[config.mk]
export PLATFORM = ihp-sg13g2
export DESIGN_NAME = slow_clk_monitor_flat
export DESIGN_NICKNAME = d
export VERILOG_FILES = /design/src/rtl/slow_clk_pkg.sv /design/src/rtl/slow_clk_monitor_if.sv /design/src/rtl/sync_edge_detect.sv /design/src/rtl/slow_clk_monitor.sv /design/src/flat_wrapper.sv
export SDC_FILE = /design/constraint.sdc
export NUM_CORES = 1
export LEC_CHECK = 0
export BUFFER_PORTS_ARGS = -buffer_cell sg13g2_buf_2
export CAP_MARGIN = 10
export CORE_MARGIN = 35
export CORE_UTILIZATION = 35
export CTS_CLUSTER_DIAMETER = 200
export DETAILED_ROUTE_END_ITERATION = 8
export GPL_ROUTABILITY_DRIVEN = 0
export PLACE_DENSITY_LB_ADDON = 0.15
export REMOVE_ABC_BUFFERS = 1
export SLEW_MARGIN = 10
export SYNTH_ARGS = -nofsm -noshare
export SYNTH_HDL_FRONTEND = slang
export SYNTH_SLANG_ARGS = --single-unit
export TNS_END_PERCENT = 100
[constraint.sdc]
create_clock -name fast_clk -period 2.9 [get_ports fast_clk]
set_input_delay 0.435 -clock fast_clk [delete_from_list [all_inputs] [get_ports fast_clk]]
set_output_delay 0.435 -clock fast_clk [all_outputs]
set_load 0.02 [all_outputs]
[src/rtl/slow_clk_pkg.sv]
// rtl/slow_clk_pkg.sv - shared state encoding and default sizing for the slow clock blocks
package slow_clk_pkg;

  typedef enum logic [2:0] {
    IDLE   = 3'd0,
    ACQ    = 3'd1,
    MEAS   = 3'd2,
    LOCKED = 3'd3,
    LOST   = 3'd4
  } clk_state_t;

  localparam int default_counter_size = 17;
  localparam logic [default_counter_size-1:0] default_timeout_limit = 17'h1FFFF;

  // States in which a missing edge counts toward the loss timeout
  function automatic logic is_tracking(input clk_state_t s);
    return (s == ACQ) || (s == MEAS) || (s == LOCKED);
  endfunction

endpackage

[src/rtl/slow_clk_monitor_if.sv]
// rtl/slow_clk_monitor_if.sv - slow clock input and status/measurement outputs of the monitor
interface slow_clk_monitor_if
  import slow_clk_pkg::*;
#(
  parameter int counter_size = default_counter_size
);
  logic                    slow_clk_in;
  logic                    rise_tick;
  logic                    fall_tick;
  logic [counter_size-1:0] half_period;
  logic                    period_valid;
  logic                    locked;
  logic                    lost;

  modport master (
    output slow_clk_in,
    input  rise_tick, fall_tick, half_period, period_valid, locked, lost
  );

  modport slave (
    input  slow_clk_in,
    output rise_tick, fall_tick, half_period, period_valid, locked, lost
  );
endinterface

[src/rtl/sync_edge_detect.sv]
// rtl/sync_edge_detect.sv - two-flop synchronizer with edge detect and registered rise/fall ticks
module sync_edge_detect (
  input  logic fast_clk,
  input  logic reset,
  input  logic slow_clk_in,
  output logic edge_now,
  output logic rise_tick,
  output logic fall_tick
);
  logic sync1;
  logic sync2;
  logic prev;

  assign edge_now = sync2 ^ prev;

  // prev resets low, so an input already high at release yields one rise
  always_ff @(posedge fast_clk or posedge reset) begin
    if (reset) begin
      sync1     <= 1'b0;
      sync2     <= 1'b0;
      prev      <= 1'b0;
      rise_tick <= 1'b0;
      fall_tick <= 1'b0;
    end else begin
      sync1     <= slow_clk_in;
      sync2     <= sync1;
      prev      <= sync2;
      rise_tick <= edge_now & sync2;
      fall_tick <= edge_now & ~sync2;
    end
  end
endmodule

[src/rtl/slow_clk_monitor.sv]
// rtl/slow_clk_monitor.sv - measures slow clock half-periods in fast_clk cycles and tracks lock/loss
module slow_clk_monitor
  import slow_clk_pkg::*;
#(
  parameter int                      counter_size  = default_counter_size,
  parameter logic [counter_size-1:0] timeout_limit = default_timeout_limit,
  parameter int                      tolerance     = 2,
  parameter int                      lock_edges    = 4
) (
  input  logic               fast_clk,
  input  logic               reset,
  slow_clk_monitor_if.slave  bus
);
  localparam int lc_w = $clog2(lock_edges + 1);
  localparam logic [counter_size:0] tol_w       = (counter_size + 1)'(tolerance);
  localparam logic [lc_w-1:0]       lock_target = lc_w'(lock_edges);

  clk_state_t              state;
  clk_state_t              state_next;
  logic [counter_size-1:0] counter;
  logic [counter_size:0]   ref_val;
  logic [lc_w-1:0]         lock_count;
  logic [lc_w-1:0]         lc_next;
  logic [counter_size-1:0] half_period_q;
  logic                    period_valid_q;

  logic                    edge_now;
  logic [counter_size:0]   cap;
  logic [counter_size:0]   diff;
  logic                    match;
  logic                    timeout;
  logic                    capture;

  sync_edge_detect u_sync (
    .fast_clk    (fast_clk),
    .reset       (reset),
    .slow_clk_in (bus.slow_clk_in),
    .edge_now    (edge_now),
    .rise_tick   (bus.rise_tick),
    .fall_tick   (bus.fall_tick)
  );

  // One extra bit so a saturated counter plus one and the difference never wrap
  assign cap     = {1'b0, counter} + 1'b1;
  assign diff    = (cap >= ref_val) ? (cap - ref_val) : (ref_val - cap);
  assign match   = (diff <= tol_w);
  assign timeout = (counter == timeout_limit) && !edge_now;
  assign capture = edge_now && is_tracking(state);

  always_comb begin
    state_next = state;
    lc_next    = lock_count;
    case (state)
      IDLE: begin
        if (edge_now) state_next = ACQ;
      end
      ACQ: begin
        if (edge_now) begin
          lc_next    = '0;
          state_next = MEAS;
        end
      end
      MEAS: begin
        if (edge_now) begin
          if (match) begin
            lc_next = lock_count + 1'b1;
            if (lc_next == lock_target) state_next = LOCKED;
          end else begin
            lc_next = '0;
          end
        end
      end
      LOCKED: begin
        if (edge_now && !match) begin
          lc_next    = '0;
          state_next = MEAS;
        end
      end
      LOST: begin
        if (edge_now) state_next = ACQ;
      end
      default: begin
        state_next = IDLE;
        lc_next    = '0;
      end
    endcase
    // timeout already excludes an edge in the same cycle, so the edge wins
    if (timeout && is_tracking(state)) begin
      state_next = LOST;
      lc_next    = '0;
    end
  end

  always_ff @(posedge fast_clk or posedge reset) begin
    if (reset) begin
      state          <= IDLE;
      lock_count     <= '0;
      counter        <= '0;
      ref_val        <= '0;
      half_period_q  <= '0;
      period_valid_q <= 1'b0;
    end else begin
      state          <= state_next;
      lock_count     <= lc_next;
      period_valid_q <= capture;
      if (edge_now) begin
        counter <= '0;
      end else if (counter != timeout_limit) begin
        counter <= counter + 1'b1;
      end
      if (capture) begin
        half_period_q <= cap[counter_size-1:0];
        ref_val       <= cap;
      end
    end
  end

  assign bus.half_period  = half_period_q;
  assign bus.period_valid = period_valid_q;
  assign bus.locked       = (state == LOCKED);
  assign bus.lost         = (state == LOST);
endmodule

[src/flat_wrapper.sv]
// flat-port wrapper written by rule: the top's interface ports become plain ports
module slow_clk_monitor_flat import slow_clk_pkg::*;
#(
  parameter int                      counter_size  = default_counter_size,
  parameter logic [counter_size-1:0] timeout_limit = default_timeout_limit,
  parameter int                      tolerance     = 2,
  parameter int                      lock_edges    = 4
)
  (fast_clk, reset, bus_slow_clk_in, bus_rise_tick, bus_fall_tick, bus_half_period, bus_period_valid, bus_locked, bus_lost);
  slow_clk_monitor_if #(.counter_size(counter_size)) bus_i ();
  input  logic fast_clk;
  input  logic reset;
  input wire logic [$bits(bus_i.slow_clk_in)-1:0] bus_slow_clk_in;
  output wire logic [$bits(bus_i.rise_tick)-1:0] bus_rise_tick;
  output wire logic [$bits(bus_i.fall_tick)-1:0] bus_fall_tick;
  output wire logic [$bits(bus_i.half_period)-1:0] bus_half_period;
  output wire logic [$bits(bus_i.period_valid)-1:0] bus_period_valid;
  output wire logic [$bits(bus_i.locked)-1:0] bus_locked;
  output wire logic [$bits(bus_i.lost)-1:0] bus_lost;
  assign bus_i.slow_clk_in = bus_slow_clk_in;
  assign bus_rise_tick = bus_i.rise_tick;
  assign bus_fall_tick = bus_i.fall_tick;
  assign bus_half_period = bus_i.half_period;
  assign bus_period_valid = bus_i.period_valid;
  assign bus_locked = bus_i.locked;
  assign bus_lost = bus_i.lost;
  slow_clk_monitor #(.counter_size(counter_size), .timeout_limit(timeout_limit), .tolerance(tolerance), .lock_edges(lock_edges)) u_core (.fast_clk(fast_clk), .reset(reset), .bus(bus_i));
endmodule
==> impl_results.md <==
* Synthesized instance count at 913
* CP Class: reg2reg
* CTS sink cnt at 47
* Top post-synthesis cells by area: dfrbpq_1, o21ai_1, a21oi_1, nor2_1, xnor2_1
* Final Power at 2.82 mW
* Reg2reg end: u_core.lock_count[2]
* Final Max Tran Viols at 0
* CP max FO at 8
* Detailed router's first-iteration violation count at 318
* Tmin final at 2730 ps
* CTS tree: done
* Final setup vio count at 0
* TNS Setup at 0 ps
* Root Buffer: buf_8
* Required time worst endpoint at 2950 ps
* Syn Std Cell Area at 10700 um2
* Core Box Area at 29600 um2
* Post-route ant nets at 0
* Hold Buf Count CTS at 0
* Vias per cell at 6.78
* Hold endpoint: u_core.u_sync.sync2
* Clock transition at the registers of the reported paths at 40 ps
* Die area at 59800 um2
* Largest net degree at the start of global routing at 9
* Rows at 45
* Clock latency on the worst-skew pair at 190 ps
* Pwr Density at 248 nW/um2
* Max incr delay on CP at 240 ps
* Critical path startpoint: u_core.counter[0]
* H-tree depth at 3
* Vias in the first global route at 6412
* Yosys top cell by area: dfrbpq_1
* Least-Margin Pin Slew at 391 ps
* Top_reg_cell synth: dfrbpq_1
* Placed instance count at 948
* DP Area at 10800 um2
* Post-route cell area at 11400 um2
* Status: finished, final reports clean
* Initial antenna violation count at 0
* Crit path cell chain: buf_4 > nand2b_1 > a221oi_1 > or4_1 > a21o_1 > a221oi_1 > nor4_1 > or4_1 > a221oi_1 > nor2_1 > xnor2_1 > nor4_2 > and4_2 > nand3b_1 > o21ai_1
* Max-fanout violation count at 0
* Fraction of layout cells with a size suffix above 1 at 9.08%
* Number of buffers created by CTS at 9
* Hpwl dp at 22100 um
* Leakage power at 1170 nW
* GRT overflow at 0
* Critical Path End Type: flop
* Most frequent cell after synthesis: o21ai_1
* Max VDD drop at 3.02 mV
* Post-Syn Area per Cell at 11.7 um2
* Sequential fraction of the synthesis area at 21.6%
* Relative slew slack at 84.4%
* Slowest CP cell: a221oi_1
* Via count at 6721
* Hold Path Cell Cnt at 0
* Nets at 995
* Pre-CTS WS at -16.3 ps
* R2R Setup Slk at 170 ps
* Number of diodes at 0
* Hold crit path type: reg2reg
* Switching Share at 38.6%
* Internal at 1.73 mW
* Non-Filler Instances at 991
* GRT Total Usage at 6.10%
* Max cap viols at 0
* Startpoint class of the critical path: flop
* FF-to-FF path depth at 15
* Chip Width at 245 um
* CTS max path bufs at 2
* Post-synth cell types at 35
* DRC Markers at 0
* Final Hold Viols at 0
* Worst hold start: u_core.u_sync.sync1
* Top Ports at 25
* Port Buffers at 24
* Most used cell, CP: a221oi_1
* Fill count at 2019
* Area delta synth->final at 6.77%
* First drt pass iteration count at 4
* Final WS setup at 166 ps
* WL per Instance at 28.1 um
* Initial core utilization at 36.0%
* Critical R2R Launch: u_core.counter[0]
* Skew final at 10.5 ps
* Clock power share at 15.0%
* Post-synth top cells: o21ai_1, nor2_1, a21oi_1
* Sw power at 1.09 mW
* Post-synthesis sequential element count at 47
* Die span in y at 245 um
* Final wirelength at 27800 um
* Top-area cell type share of the netlist area at 21.6%
* Synth warnings at 1
* First-pass GRT wire length at 42400 um
* TAP cells at 0
* Sequential share of power at 37.7%
* Fmax at 366 MHz
* CP arrival at 2780 ps
* Crit share post-route at 94.3%
* Gate power share at 47.3%
how the worst max path moves through the flow:
stage                           end  slack [ps]  cells past startpoint
2_1_floorplan  u_core.lock_count[1]        -280                     13
3_3_place_gp   u_core.lock_count[2]         -30                     15
3_5_place_dp   u_core.lock_count[2]         -20                     15
4_1_cts        u_core.lock_count[2]          10                     17
5_1_grt        u_core.lock_count[2]         -20                     17
6_report       u_core.lock_count[2]         170                     15
power groups by stage:
stage / clock network, mW / registers, mW / logic (mW)
final: 0.423 / 1.06 / 1.33
after global routing: 0.462 / 1.07 / 1.47
after CTS: 0.438 / 1.06 / 1.29
after detailed placement: 0 / 1.07 / 1.28
after global placement: 0 / 1.07 / 1.30
after floorplan: 0 / 1.13 / 0.798
stage by stage:
step / hold WS, ps / util [%]
floorplan: 184 / -
global placement: 186 / 36.4
detailed placement: 184 / 36.4
CTS: 193 / 37.2
global route: 195 / 38.4
finish: 192 / 38.4
routing by layer:
layer / part of all wire [%] / wire length [um] / vias to the layer above / track usage [%]
Metal2: 48 / 13300 / 3190 / 14.0
Metal4: 3.6 / 1010 / 2 / 0.0801
Metal5: 0.036 / 10 / - / 0
Metal1: - / - / 3373 / -
Metal3: 49 / 13600 / 156 / 10.7
worst max-delay path, delay by kind of cell (launching register included):
kind | cells | cell delay [ps]
AOI/OAI and AO/OA | 5 | 870
and+or+nand+nor | 8 | 1270
xor gates and xnor gates | 1 | 150
buffers and inverters | 1 | 110
DFF | 1 | 200
kinds of logic after synthesis:
kind of cell / count (synthesis) / share of synthesized area [%]
buf+inv: 142 / 11.0
xor+xnor: 48 / 6.53
flops: 47 / 21.6
mux: 9 / 1.53
compound gates: 277 / 26.5
simple gates: 390 / 32.8
layout make-up:
type                    count  area, um2  share of cell area, %
multi-input cells         724       7250                   63.6
flip-flops and latches     47       2310                   20.3
repair buffers            174       1410                   12.4
clock buffers               9        212                   1.86
inverters                  36        200                   1.75
clock inverters             1       5.44                 0.0478
cell usage in the layout (no fill, tap or decap), types with 26 or more instances in the layout:
cell type	netlist	layout
xnor2_1	41	41
nand2_1	79	79
a21o_1	27	27
a221oi_1	27	27
dfrbpq_1	47	42
and2_1	26	26
o21ai_1	97	97
a21oi_1	89	87
buf_2	19	40
buf_1	72	125
nor3_1	29	29
a22oi_1	36	36
nand3_1	34	34
nor2_1	95	94
inv_1	36	35
registers in the layout, indices dropped and copies added (netlist names):
| signal | flops |
|---|---|
| u_core.u_sync.rise_tick | 1 |
| u_core.ref_val | 2 |
| u_core.u_sync.sync1 | 1 |
| u_core.bus.period_valid | 1 |
| u_core.lock_count | 3 |
| u_core.u_sync.prev | 1 |
| u_core.counter | 17 |
| u_core.state | 3 |
| u_core.bus.half_period | 16 |
| u_core.u_sync.sync2 | 1 |
| u_core.u_sync.fall_tick | 1 |
timing repair:
action                     in CTS  in global routing
pin swaps                       2                 37
gates resized for setup         1                 37
cloned                          0                  0
setup endpoints to repair       3                  4
hold endpoints to repair        0                  0
setup buffers                   2                 31
Power figures use the tool's default switching activity.
